--- config.mk ---
export PLATFORM = ihp-sg13g2
export DESIGN_NAME = mbr_store_buffer
export DESIGN_NICKNAME = d
export VERILOG_FILES = /design/src/rtl/mbr_store_buffer.sv
export SDC_FILE = /design/constraint.sdc
export NUM_CORES = 1
export LEC_CHECK = 0
export BUFFER_PORTS_ARGS = -buffer_cell sg13g2_buf_1
export CAP_MARGIN = 10
export CORE_ASPECT_RATIO = 0.75
export CORE_MARGIN = 25
export CORE_UTILIZATION = 45
export CTS_CLUSTER_DIAMETER = 120
export DETAILED_ROUTE_END_ITERATION = 8
export GPL_TIMING_DRIVEN = 0
export PLACE_DENSITY = 0.7
export REMOVE_ABC_BUFFERS = 1
export SETUP_SLACK_MARGIN = 0.3
export SYNTH_ARGS = -nofsm -noshare
export SYNTH_HDL_FRONTEND = slang
export SYNTH_SLANG_ARGS = --single-unit
--- constraint.sdc ---
create_clock -name clk -period 1 [get_ports clk]
set_input_delay 0.1 -clock clk [delete_from_list [all_inputs] [get_ports clk]]
set_output_delay 0.1 -clock clk [all_outputs]
set_load 0.01 [all_outputs]
--- src/rtl/mbr_store_buffer.sv ---
`default_nettype none
// ============================================================================
// Module   : mbr_store_buffer
// Purpose  : Memory buffer register for the CPU datapath. Loads use a req/ack
//            handshake with memory. ACC stores are posted into a DEPTH-entry
//            FIFO that drains to memory over valid/ready. The load FSM holds a
//            load back until older stores have left the FIFO.
// Options  : MBR_FWD_EN - when defined, a load whose address matches a queued
//            store (or a store in the same cycle) is answered from the FIFO
//            without a memory read.
// Ports    : clk, rst_n (async, active low)
//            ld_req/st_req/addr_in/acc_in    - control unit requests
//            mbr_out/mbr_valid               - load result and update pulse
//            busy/st_full/st_overflow        - status
//            mem_rd_req/addr, mem_rd_ack/data - memory read handshake
//            mem_wr_valid/addr/data, mem_wr_ready - memory write handshake
// Revision : 1.0 - initial release
// ============================================================================
module mbr_store_buffer #(
  parameter int DW    = 16,
  parameter int AW    = 8,
  parameter int DEPTH = 4
) (
  input  logic          clk,
  input  logic          rst_n,
  input  logic          ld_req,
  input  logic          st_req,
  input  logic [AW-1:0] addr_in,
  input  logic [DW-1:0] acc_in,
  output logic [DW-1:0] mbr_out,
  output logic          mbr_valid,
  output logic          busy,
  output logic          st_full,
  output logic          st_overflow,
  output logic          mem_rd_req,
  output logic [AW-1:0] mem_rd_addr,
  input  logic          mem_rd_ack,
  input  logic [DW-1:0] mem_rd_data,
  output logic          mem_wr_valid,
  output logic [AW-1:0] mem_wr_addr,
  output logic [DW-1:0] mem_wr_data,
  input  logic          mem_wr_ready
);

  localparam int          PW      = $clog2(DEPTH);
  localparam logic [PW:0] C_DEPTH = (PW+1)'(DEPTH);
  localparam logic [PW:0] C_ONE   = (PW+1)'(1);

  localparam logic [1:0] S_IDLE  = 2'd0;
  localparam logic [1:0] S_DRAIN = 2'd1;
  localparam logic [1:0] S_RD    = 2'd2;

  logic [1:0]    state_q, state_d;
  logic [PW:0]   count_q, count_d;
  logic [PW-1:0] wr_ptr_q, wr_ptr_d;
  logic [PW-1:0] rd_ptr_q, rd_ptr_d;
  logic [AW-1:0] fifo_addr_q [DEPTH];
  logic [AW-1:0] fifo_addr_d [DEPTH];
  logic [DW-1:0] fifo_data_q [DEPTH];
  logic [DW-1:0] fifo_data_d [DEPTH];
  logic [AW-1:0] ld_addr_q, ld_addr_d;
  logic [DW-1:0] mbr_out_q, mbr_out_d;
  logic          mbr_valid_q, mbr_valid_d;
  logic          st_overflow_q, st_overflow_d;

  logic          w_push;
  logic          w_pop;
  logic          w_fifo_empty;
  logic          w_fwd_hit;
  logic [DW-1:0] w_fwd_data;

  // --------------------------------------------------------------------------
  // Store FIFO
  // --------------------------------------------------------------------------
  assign w_fifo_empty = (count_q == '0);
  assign st_full      = (count_q == C_DEPTH);
  assign w_push       = st_req && !st_full;
  assign w_pop        = !w_fifo_empty && mem_wr_ready;

  always_comb begin
    fifo_addr_d   = fifo_addr_q;
    fifo_data_d   = fifo_data_q;
    wr_ptr_d      = wr_ptr_q;
    rd_ptr_d      = rd_ptr_q;
    count_d       = count_q;
    st_overflow_d = st_overflow_q | (st_req & st_full);
    if (w_push) begin
      fifo_addr_d[wr_ptr_q] = addr_in;
      fifo_data_d[wr_ptr_q] = acc_in;
      wr_ptr_d              = wr_ptr_q + 1'b1;
    end
    if (w_pop) begin
      rd_ptr_d = rd_ptr_q + 1'b1;
    end
    // Simultaneous push and pop leave the occupancy unchanged.
    if (w_push && !w_pop) begin
      count_d = count_q + C_ONE;
    end else if (!w_push && w_pop) begin
      count_d = count_q - C_ONE;
    end
  end

  // Head is read straight from registered storage so the write handshake
  // completes in the cycle ready is seen. Gated to 0 while empty.
  assign mem_wr_valid = !w_fifo_empty;
  assign mem_wr_addr  = w_fifo_empty ? '0 : fifo_addr_q[rd_ptr_q];
  assign mem_wr_data  = w_fifo_empty ? '0 : fifo_data_q[rd_ptr_q];

  // --------------------------------------------------------------------------
  // Store-to-load forwarding
  // --------------------------------------------------------------------------
`ifdef MBR_FWD_EN
  always_comb begin
    w_fwd_hit  = 1'b0;
    w_fwd_data = '0;
    // Scan oldest to youngest so the last match is the youngest.
    for (int k = 0; k < DEPTH; k++) begin
      if (((PW+1)'(k) < count_q) &&
          (fifo_addr_q[rd_ptr_q + PW'(k)] == addr_in)) begin
        w_fwd_hit  = 1'b1;
        w_fwd_data = fifo_data_q[rd_ptr_q + PW'(k)];
      end
    end
    // A store accepted this cycle shares addr_in, so it is always the
    // youngest match.
    if (w_push) begin
      w_fwd_hit  = 1'b1;
      w_fwd_data = acc_in;
    end
  end
`else
  assign w_fwd_hit  = 1'b0;
  assign w_fwd_data = '0;
`endif

  // --------------------------------------------------------------------------
  // Load FSM: next state
  // --------------------------------------------------------------------------
  always_comb begin
    state_d = state_q;
    case (state_q)
      S_IDLE: begin
        if (ld_req && !w_fwd_hit) begin
          // Older stores (including this cycle's) must reach memory first.
          state_d = (count_d == '0) ? S_RD : S_DRAIN;
        end
      end
      S_DRAIN: begin
        if (count_d == '0) begin
          state_d = S_RD;
        end
      end
      S_RD: begin
        if (mem_rd_ack) begin
          state_d = S_IDLE;
        end
      end
      default: state_d = S_IDLE;
    endcase
  end

  // --------------------------------------------------------------------------
  // Load FSM: outputs
  // --------------------------------------------------------------------------
  always_comb begin
    busy       = (state_q != S_IDLE);
    mem_rd_req = (state_q == S_RD);
  end

  assign mem_rd_addr = ld_addr_q;

  // --------------------------------------------------------------------------
  // Load datapath
  // --------------------------------------------------------------------------
  always_comb begin
    ld_addr_d   = ld_addr_q;
    mbr_out_d   = mbr_out_q;
    mbr_valid_d = 1'b0;
    if ((state_q == S_IDLE) && ld_req) begin
      ld_addr_d = addr_in;
      if (w_fwd_hit) begin
        mbr_out_d   = w_fwd_data;
        mbr_valid_d = 1'b1;
      end
    end
    if ((state_q == S_RD) && mem_rd_ack) begin
      mbr_out_d   = mem_rd_data;
      mbr_valid_d = 1'b1;
    end
  end

  assign mbr_out     = mbr_out_q;
  assign mbr_valid   = mbr_valid_q;
  assign st_overflow = st_overflow_q;

  // --------------------------------------------------------------------------
  // Registers
  // --------------------------------------------------------------------------
  always_ff @(posedge clk or negedge rst_n) begin
    if (!rst_n) begin
      state_q <= S_IDLE;
    end else begin
      state_q <= state_d;
    end
  end

  always_ff @(posedge clk or negedge rst_n) begin
    if (!rst_n) begin
      count_q       <= '0;
      wr_ptr_q      <= '0;
      rd_ptr_q      <= '0;
      ld_addr_q     <= '0;
      mbr_out_q     <= '0;
      mbr_valid_q   <= 1'b0;
      st_overflow_q <= 1'b0;
      for (int i = 0; i < DEPTH; i++) begin
        fifo_addr_q[i] <= '0;
        fifo_data_q[i] <= '0;
      end
    end else begin
      count_q       <= count_d;
      wr_ptr_q      <= wr_ptr_d;
      rd_ptr_q      <= rd_ptr_d;
      ld_addr_q     <= ld_addr_d;
      mbr_out_q     <= mbr_out_d;
      mbr_valid_q   <= mbr_valid_d;
      st_overflow_q <= st_overflow_d;
      fifo_addr_q   <= fifo_addr_d;
      fifo_data_q   <= fifo_data_d;
    end
  end

endmodule
`default_nettype wire

-- Word-level counts from Yosys, hierarchy flattened
Index checks and enable logic that the tools add are counted.
- $add $sub $neg: 4
- $lt $le $gt $ge: 3
- eq/ne operators: 6
- mux-type cells: 23
- bitwise logic cells: 4
- reductions and logical operators: 16
- operators with widths (operator ; number):
    $mux 16 ; 5
    $bwmux 64 ; 1
    $bmux 16 s2 ; 1
    $bwmux 32 ; 1
    $demux 16 s2 ; 1
    $mux 8 ; 4
    $bmux 8 s2 ; 1
    $demux 8 s2 ; 1
    $mux 2 ; 4
    $logic_and 1x1->1 ; 7
    $ge 3x3->1 const B ; 2
    $logic_not 3->1 ; 2
    $mux 3 ; 2
    $not 2->3 ; 2
    $pmux 2 s3 ; 1
    $add 2x1->2 const B ; 2
    $logic_not 1->1 ; 4
    $ne 2x2->1 const B ; 2
    $add 3x1->3 const B ; 1
    $eq 3x3->1 const B ; 1
    $lt 3x1->1 const B ; 1
    $reduce_and 3->1 ; 1
    $sub 3x1->3 const B ; 1
    $eq 2x1->1 const B ; 1
    other kinds (7) ; 7
- register bits: 131
- input port bits: 46

-- Longest topological paths before layout
Gate-level depths: netlist (run 1).
- word-level depth: 11
- gate-level depth with buffers: 7

-- Worst setup path before layout (run 1)
No wires, ideal clock.
- path kind: flip-flop to flip-flop
- start: register count_q[1]
- end: register fifo_addr_q[2] (netlist bit)
- setup time: 0.122 ns
- arrival: 0.877 ns
- data required time: 0.878 ns
- slack: 0.002 ns
- stages on the path, launching flop included: 8
- cell sequence: dfrbpq_1 -> buf_8 -> nor2_2 -> a21oi_2 -> and3_1 -> buf_8 -> buf_16 -> mux2_1
- cells in the longest elaborated chain, start to end: 3
- RTL lines (element ; line ; text):
    start, declared ; 54 ; logic [PW:0] count_q, count_d;
    start signal, assigned ; 221 ; count_q <= count_d;
    $eq 3x3->1 ; 76 ; assign st_full = (count_q == C_DEPTH);
    $logic_not 1->1 ; 77 ; assign w_push = st_req && !st_full;
    $logic_and 1x1->1 ; 77 ;
    end signal, assigned ; 228 ; fifo_addr_q <= fifo_addr_d;
    end, declared ; 57 ; logic [AW-1:0] fifo_addr_q [DEPTH];
No other way between the ends.
A chain may end at the register's enable or synchronous reset.

-- Worst setup path in the final report (run 1)
- start: register rd_ptr_q[0]
- end: output port mem_wr_data[11]
- cells in the longest elaborated chain, start to end: 5
- RTL lines (element ; line ; text):
    start, declared ; 56 ; logic [PW-1:0] rd_ptr_q, rd_ptr_d;
    start signal, assigned ; 223 ; rd_ptr_q <= rd_ptr_d;
    $not 2->3 (not written as such) ; 107 ; assign mem_wr_data = w_fifo_empty ? '0 : fifo_data_q[rd_ptr_q];
    $bmux 16 s2 ; 107 ;
    $mux 16 (not written as such) (2 in series) ; 107 ;
    $mux 16 ; 107 ;
    end, declared ; 41 ; output logic [DW-1:0] mem_wr_data,
No other way between the ends. The select of a mux whose other input is x is not followed.

==> flow_summary.toml, run 1 <==
[floorplanning]
die_area_sq_um = 42240
rows = 35
initial_core_util_pct = 45.84
die_h_um = 184.3
tap_cells = 0
ios = 100
core_sq_um = 23620
die-width_um = 229.1

[synth]
synth_top_area_share_pct = 59.27
synth_ff_type = "dfrbpq_1"
ys_seq_elements = 131
yosysSeqAreaShare_pct = 59.27
synthTopCellsByArea = "dfrbpq_1, mux2_1, mux4_1, buf_16, nor2b_1"
avgSynthCellArea_sq_um = 28.57
ys_warn_count = 1
syn_inst = 379
synth_top_area_cell = "dfrbpq_1"
synth_cell_types = 31
synth_area_sq_um = 10830

[drt]
wl_metal3_um = 9612
routed_wl_um = 23080
drc = 0
dr.first_iter.drc_count = 189
vias = 3986
via_per_inst = 5.985
highest_layer = "Metal4"
avgRoutedWirePerCell_um = 34.65
drt.antenna.violating_nets = 0
wl_metal4_um = 240
drt_pass1_iterations = 4
drt-metal2-wl_um = 13220

[layout]
fin_nets = 711
num_antenna_cells = 0
design_area_sq_um = 15720
drive_gt1_share_pct = 32.88
area_growth_pct = 45.19

[worst_hold_path]
hold_path.class = "primary input to register"

[worst_setup_path]
start_kind = "register"
critical_path_class = "register to output pin"
crit_fanout = 6
required_ps = 900
cp-end-kind = "output pin"
cp.arrival_ps = 1140

[timing]
drv_fanout = 1
slew_headroom_pct = 90.26
hold_viol = 0
final.setup.tns_ps = -16650
setup_violations = 124
setup_ws_ps = -238.1
rsz0062_at_grt = "true"
final_max_slew_viol_count = 0
hold_ws_ps = 21.54
clock_skew_ps = 5.803
min_period_ps = 1238
fin_crit_sh_pct = 123.8
tightest_slew_ps = 244.3
timing.fmax_mhz = 807.7

[placed_design]
dpl_cell_area_sq_um = 11370
dp.final_hpwl_um = 14860
place_congestion = 0.5114
io_buffer_count = 99
dp_slack_ps = -577.2

[global_route]
track_usage_pct = 7.355
grt_pass1_vias = 4482
antenna_found_initial = 0
grt_max_degree = 17
grt_first_pass_wirelength_um = 34730
grt.overflow.total = 0

[flow_run]
cap_violations = 0

[power_and_ir_drop]
ir_drop_uv = 17070
p_leak_uw = 0.6773
cellPowerDensity_nw_per_um2 = 1806

[outcome]
status = "finished with violations"
failed_checks = "max-fanout violations, negative setup slack"

[clock_network]
path_clk_slew_ps = 20
cts_sinks = 131
cts_tree = "done"
htreeDepth = 5
insertion_delay_ps = 370
cts_root_buffer = "buf_8"
cts.path.max_buffers = 3
cts_buffers = 49
flip-flops by register name (all words and copies together), names as in the netlist:
name         count
fifo_data_q     64
count_q          3
st_overflow      1
mem_rd_addr      8
state_q          2
fifo_addr_q     32
rd_ptr_q         2
wr_ptr_q         2
mbr_out         16
mbr_valid        1
worst paths after layout:
kind	start	end	slack [ps]	cells past startpoint
worst max-delay path	rd_ptr_q[0]$_DFFE_PN0P_	mem_wr_data[11]	-240	5
worst min-delay path	addr_in[2]	fifo_addr_q[26]$_DFFE_PN0P_	20	2
worst max register to register	count_q[2]$_DFF_PN0_	fifo_data_q[3]$_DFFE_PN0P_	-170	8
worst min register to register	fifo_addr_q[30]$_DFFE_PN0P_	fifo_addr_q[30]$_DFFE_PN0P_	310	1
max in group asynchronous	rst_n	fifo_addr_q[13]$_DFFE_PN0P_	370	5
min in group asynchronous	rst_n	fifo_data_q[45]$_DFFE_PN0P_	200	3
stage by stage:
step | std cells | power, uW | util (%)
global route | 666 | 29610 | 66.55
finish | 666 | 28390 | 66.55
global placement | 450 | 18240 | 46.43
CTS | 649 | 27430 | 63.96
detailed placement | 506 | 18370 | 48.15
floorplan | 351 | 16150 | -
cell usage in the layout, fill, tap and decap left out, types with 3 or more instances in the layout:
| cell type | netlist | layout |
|---|---|---|
| a21oi_1 | 4 | 3 |
| buf_1 | 5 | 97 |
| buf_16 | 6 | 35 |
| buf_2 | 4 | 63 |
| buf_8 | 5 | 73 |
| dfrbpq_1 | 131 | 116 |
| dfrbpq_2 | 0 | 15 |
| dlygate4sd3_1 | 0 | 43 |
| inv_1 | 5 | 6 |
| mux2_1 | 121 | 121 |
| mux4_1 | 24 | 24 |
| nand2_2 | 0 | 4 |
| nand3b_1 | 3 | 3 |
| nor2b_1 | 29 | 13 |
| nor2b_2 | 1 | 17 |
| nor3_2 | 1 | 3 |
| xnor2_1 | 3 | 3 |
worst max-delay path, cell delays in order, from the launching register on:
cell and delay, ps:
dfrbpq_2 180, buf_8 90, buf_1 100, mux4_1 230, nor2b_1 80, buf_2 80
power breakdown:
| group | switching (uW) | total, uW | internal (uW) |
|---|---|---|---|
| Clock | 1950 | 6690 | 4740 |
| Combinational | 3360 | 9990 | 6630 |
| Sequential | 949 | 11700 | 10800 |
Yosys cell counts, types with 2 or more instances:
master and number:
inv_1 5, a21o_1 2, nand3b_1 3, nand3_1 2, nand2_1 6, nor3_1 2
nor2b_1 29, nand2b_1 2, dfrbpq_1 131, or2_1 3, buf_8 5, buf_16 6
mux2_1 121, buf_2 4, nor2_1 2, mux4_1 24, xnor2_1 3, buf_4 8
o21ai_1 2, buf_1 5, a21oi_1 4
cell families after synthesis:
logic type	Yosys count	share of synthesized area, %
multiplexers	145	28.72
flip-flops	131	59.27
AND/OR/NAND/NOR	56	4.876
buffers and inverters	33	5.597
AO/OA/AOI/OAI	10	1.005
XOR/XNOR	4	0.5362
what timing repair did:
item | in CTS | in global routing
endpoints found under the hold margin | 118 | 0
endpoints found under the setup margin | 233 | 193
gates resized for setup | 211 | 67
pin swaps | 8 | 10
setup buffers | 48 | 17
hold buffers | 43 | 0
routing by layer:
metal | up-vias | track usage [%]
Metal5 | - | 0
Metal1 | 2075 | -
Metal2 | 1875 | 18.65
Metal3 | 36 | 11.46
Metal4 | 0 | 0.05228
cell type report:
type | count | area [sq um]
inverters | 5 | 45.36
multi-input cells | 215 | 3914
fillers | 993 | 7902
clock inverters | 3 | 16.33
clock buffers | 49 | 1504
repair buffers | 263 | 3798
flip-flops and latches | 131 | 6445
Note: power is estimated with default switching activity, not from simulation.
==> run 2, diff against run 1 <==
==> constraint.sdc (replaced) <==
create_clock -name clk -period 1 [get_ports clk]
set_input_delay 0.1 -clock clk [delete_from_list [all_inputs] [get_ports clk]]
set_output_delay 0.1 -clock clk [all_outputs]
set_load 0.02 [all_outputs]
==> run 2 against run 1 <==
Net effect:
- the flow still finishes with violations (max-fanout violations, negative setup slack)
- via count increased by 0.30%
- combinational power is 12% higher
- sequential cell count unchanged
- maximum frequency down 2.3%
- critical path type unchanged
- largest cell class unchanged
- highest routed layer unchanged
==> flow_summary.toml, run 2 (synthesis gave the netlist of run 1 again) <==
[worst_setup_path]
crit_family = "buffers and inverters"
start_kind = "register"
slowest_delay_ps = 210
crit_fanout = 7
required_ps = 900
cp_num_buf_inv = 3
cp.arrival_ps = 1170
r2r_slack_ps = -170
critical_path_class = "register to output pin"
cp_common_cell = "buf_16"
cp_slowest_cell = "mux4_1"
crit_chain = "buf_16, buf_16, mux4_1, nor2b_2, buf_8"
cp-end-kind = "output pin"

[power_and_ir_drop]
cellPowerDensity_nw_per_um2 = 1866
power_uw = 29720
ir_drop_uv = 25920
p_leak_uw = 0.6791

[timing]
drv_fanout = 1
rsz0062_at_grt = "true"
clock_skew_ps = 6.076
slew_headroom_pct = 90.49
timing.fmax_mhz = 789.2
setup_ws_ps = -267.0
hold_viol = 0
final.setup.tns_ps = -18080
tightest_slew_ps = 238.4
fin_crit_sh_pct = 126.7
min_period_ps = 1267
setup_violations = 122
final_max_slew_viol_count = 0

[clock_network]
path_clk_slew_ps = 20
cts_buffers = 49
cts_sinks = 131
cts_tree = "done"
cts_root_buffer = "buf_8"
cts.path.max_buffers = 3
htreeDepth = 5
insertion_delay_ps = 370

[placed_design]
place_congestion = 0.5114
place_inst = 506
io_buffer_count = 99
dp.final_hpwl_um = 14860

[layout]
fin_nets = 698
mostFrequentLayoutCells = "mux2_1, dfrbpq_1, buf_8"
finish.utilization_pct = 67.43
fin_cells = 653
area_growth_pct = 47.10
fill_cells = 957
largest-register = "fifo_data_q"
drive_gt1_share_pct = 34.00
final_common_cell = "mux2_1"
largest_reg_flops = 64
num_antenna_cells = 0

[drt]
drc = 0
vias = 3998
dr.first_iter.drc_count = 156
drt.antenna.violating_nets = 0
avgRoutedWirePerCell_um = 36.03
routed_wl_um = 23530
drt_pass1_iterations = 4
via_per_inst = 6.123

[outcome]
status = "finished with violations"
failed_checks = "max-fanout violations, negative setup slack"

[floorplanning]
die_h_um = 184.3
tap_cells = 0
rows = 35
die-width_um = 229.1
core_sq_um = 23620
die_area_sq_um = 42240
ios = 100
initial_core_util_pct = 45.84

[worst_hold_path]
hold_path.class = "primary input to register"

[global_route]
grt_first_pass_wirelength_um = 35320
grt_max_degree = 17
track_usage_pct = 7.542
grt_pass1_vias = 4482
grt.overflow.total = 0
antenna_found_initial = 0

[flow_run]
cap_violations = 0
==> run 2: changes by cell type in the layout (fill, tap and decap cells not counted), sizes merged <==
| cell | before | now |
|---|---|---|
| buf | 269 | 256 |
==> run 2: final cells by class <==
class | count | area (sq um) | share of cell area [%]
flip-flops and latches | 131 | 6472 | 40.63
repair buffers | 250 | 4008 | 25.16
multi-input cells | 215 | 3897 | 24.47
clock buffers | 49 | 1504 | 9.443
inverters | 5 | 30.84 | 0.1936
clock inverters | 3 | 16.33 | 0.1025
==> run 2: power by group <==
group	total [uW]	switching, uW	internal, uW
registers	11800	1030	10800
clock network	6710	1960	4740
logic	11200	3930	7230
total	29700	6930	22800
==> run 2: routing by layer <==
metal,vias up,track usage (%),wire length (um)
Metal5,-,0,0
Metal4,0,0.04182,399
Metal3,58,11.31,9562
Metal2,1891,19.71,13560
Metal1,2049,-,-
==> run 2: metrics by stage <==
step / worst slack (ps) / hold slack [ps] / instance area [sq um]
final: -267.0 / 25.51 / 15930
after global routing: -345.1 / 24.12 / 15930
after CTS: -286.4 / 2.303 / 15490
after detailed placement: -577.2 / 279.8 / 11370
after global placement: -2326 / 279.5 / 10970
after floorplan: -660.6 / 197.0 / 10250
==> run 2: worst register-to-register path, stage by stage (launching register included) <==
cell and delay, ps:
dfrbpq_2 190, buf_8 80, buf_16 70, a21oi_2 100, buf_2 120, and3_1 130, buf_8 110, buf_16 90
mux2_1 160
==> run 2: worst paths after layout <==
path / end / start / depth (start not counted)
max: mem_wr_addr[0] / rd_ptr_q[0]$_DFFE_PN0P_ / 5
max in group asynchronous: mbr_out[3]$_DFFE_PN0P_ / rst_n / 5
min reg2reg: st_overflow$_DFF_PN0_ / st_overflow$_DFF_PN0_ / 1
min in group asynchronous: fifo_data_q[45]$_DFFE_PN0P_ / rst_n / 3
max reg2reg: fifo_data_q[3]$_DFFE_PN0P_ / count_q[2]$_DFF_PN0_ / 8
min: mem_rd_addr[2]$_DFFE_PN0P_ / addr_in[2] / 2
==> run 2: repair_timing <==
| item | CTS | global route |
|---|---|---|
| gates resized for setup | 261 | 37 |
| pin swaps | 5 | 9 |
| setup buffers | 39 | 13 |
| endpoints found under the setup margin | 233 | 190 |
| hold buffers | 43 | 0 |
| endpoints found under the hold margin | 118 | 0 |
==> run 3, diff against run 2 <==
- SKIP_LAST_GASP: unset -> 1
==> run 3 against run 2 <==
Net effect:
- the run still ends with max-fanout violations, negative setup slack unresolved
- non-clock buffer count is 1 lower
- hold slack improved by 5.6 ps
- register-to-register slack about the same
- highest routed layer unchanged
- largest cell class unchanged
- via count shrank 0.98%
- cell area fell by 0.25%
- largest power group unchanged
==> flow_summary.toml, run 3 (synthesis gave the netlist of run 1 again) <==
[power_and_ir_drop]
p_comb_share_pct = 37.3
swShare_pct = 23.37
clockPowerShare_pct = 22.7
cellPowerDensity_nw_per_um2 = 1864
p_leak_uw = 0.6810
cell_internal_pwr_uw = 22690
switchingPower_uw = 6921
seqPwrFrac_pct = 40.0
ir_drop_uv = 25780

[worst_setup_path]
critical_path_class = "register to output pin"
crit_fanout = 6
r2r_cells = 8
r2r-start = "count_q[2]$_DFF_PN0_"
rr_endpoint = "fifo_data_q[3]$_DFFE_PN0P_"
cp-end-kind = "output pin"
r2r_slack_ps = -170
cp_slowest_cell = "mux4_1"
crit_family = "buffers and inverters"
worstSetupEndpoint = "mem_wr_data[11]"
cp_num_buf_inv = 3
required_ps = 900
crit_chain = "buf_16, buf_1, mux4_1, nor2b_1, buf_2"
start_kind = "register"
cp-startpoint = "rd_ptr_q[0]$_DFFE_PN0P_"
worst-path-stages = 5
cp.arrival_ps = 1180
slowest_delay_ps = 240

[layout]
final_common_cell = "mux2_1"
drive_gt1_share_pct = 33.44
mostFrequentLayoutCells = "mux2_1, dfrbpq_1, buf_1"
finish.utilization_pct = 67.26
largest_reg_flops = 64
fin_nets = 697
area_growth_pct = 46.73
largest-register = "fifo_data_q"
num_antenna_cells = 0

[timing]
clock_skew_ps = 6.570
fin_crit_sh_pct = 127.9
final.setup.tns_ps = -17970
slew_headroom_pct = 90.43
setup_ws_ps = -278.8
hold_viol = 0
tightest_slew_ps = 240.1
drv_fanout = 1
rsz0062_at_grt = "true"
min_period_ps = 1279
hold_ws_ps = 31.12
setup_violations = 122
final_max_slew_viol_count = 0
timing.fmax_mhz = 782.0

[floorplanning]
ios = 100
die_h_um = 184.3
tap_cells = 0
rows = 35
die-width_um = 229.1
die_area_sq_um = 42240
core_sq_um = 23620
initial_core_util_pct = 45.84

[drt]
via_per_inst = 6.072
drt-metal2-wl_um = 13670
drt_pass1_iterations = 4
avgRoutedWirePerCell_um = 36.03
vias = 3959
dr.first_iter.drc_count = 163
drt.antenna.violating_nets = 0
drc = 0
wl_metal4_um = 273
routed_wl_um = 23490
wl_metal3_um = 9548

[worst_hold_path]
hold_path.class = "primary input to register"

[outcome]
failed_checks = "max-fanout violations, negative setup slack"
status = "finished with violations"

[clock_network]
cts_root_buffer = "buf_8"
path_clk_slew_ps = 30
cts_tree = "done"
htreeDepth = 5
cts_buffers = 49
cts_sinks = 131
insertion_delay_ps = 370
cts.path.max_buffers = 3

[global_route]
grt_pass1_vias = 4494
track_usage_pct = 7.521
grt_first_pass_wirelength_um = 35240
grt.overflow.total = 0
grt_max_degree = 17
antenna_found_initial = 0

[placed_design]
place_congestion = 0.5114
io_buffer_count = 99
dp.final_hpwl_um = 14860
dp_slack_ps = -577.2

[flow_run]
cap_violations = 0
[run 3: cell types whose count changed in the layout (fill, tap and decap cells not counted)]
cell	before	now
buf_8	95	93
buf_1	92	94
buf_2	33	31
nor2b_2	12	11
nor2b_1	18	19
buf_4	1	2
[run 3: what timing repair did]
action | 4_1_cts | 5_1_grt
pin swaps | 5 | 7
gates resized for setup | 256 | 37
hold buffers | 43 | 0
hold endpoints to repair | 118 | 0
setup buffers | 39 | 12
setup endpoints to repair | 233 | 190
[run 3: metal layers]
metal | global-route usage (%) | share of wire [%] | vias up
Metal3 | 11.28 | 41 | 38
Metal1 | - | - | 2050
Metal4 | 0.04182 | 1.2 | 0
Metal5 | 0 | 0 | -
Metal2 | 19.65 | 58 | 1871
[run 3: final cells by class]
| cell class | count | area, sq um |
|---|---|---|
| fill | 960 | 7735 |
| sequential | 131 | 6472 |
| timing repair buffer | 249 | 3972 |
| multi-input combinational | 215 | 3894 |
| clock buffer | 49 | 1504 |
| inverter | 5 | 30.84 |
| clock inverter | 3 | 16.33 |
[run 3: how the worst min path moves through the flow]
stage	cells after the start	start	endpoint	slack, ps
after floorplan	0	rst_n	count_q[0]$_DFF_PN0_	200
after global placement	1	st_overflow$_DFF_PN0_	st_overflow$_DFF_PN0_	280
after detailed placement	1	st_overflow$_DFF_PN0_	st_overflow$_DFF_PN0_	280
after CTS	2	addr_in[2]	mem_rd_addr[2]$_DFFE_PN0P_	2
after global routing	2	addr_in[2]	fifo_addr_q[26]$_DFFE_PN0P_	20
final	2	addr_in[2]	fifo_addr_q[26]$_DFFE_PN0P_	30
[run 3: worst reg2reg max path: stages, from the launching register on]
cell and delay (ps):
dfrbpq_2 190, buf_8 80, buf_16 70, a21oi_2 100
buf_2 120, and3_1 130, buf_8 110, buf_16 90
mux2_1 160
[run 3: through the flow]
| step | std cells | power (uW) | area, sq um |
|---|---|---|---|
| 6_report | 652 | 29620 | 15890 |
| 5_1_grt | 652 | 30820 | 15890 |
| 4_1_cts | 640 | 28900 | 15410 |
| 3_5_place_dp | 506 | 18920 | 11370 |
| 3_3_place_gp | 450 | 18790 | 10970 |
| 2_1_floorplan | 351 | 16700 | 10250 |
[run 3: power by group through the flow]
stage	sequential, uW	clock (uW)	combinational [uW]
after floorplan	11900	0	4770
after global placement	12000	0	6770
after detailed placement	11600	0	7310
after CTS	11800	6720	10400
after global routing	12100	7040	11700
final	11800	6710	11100
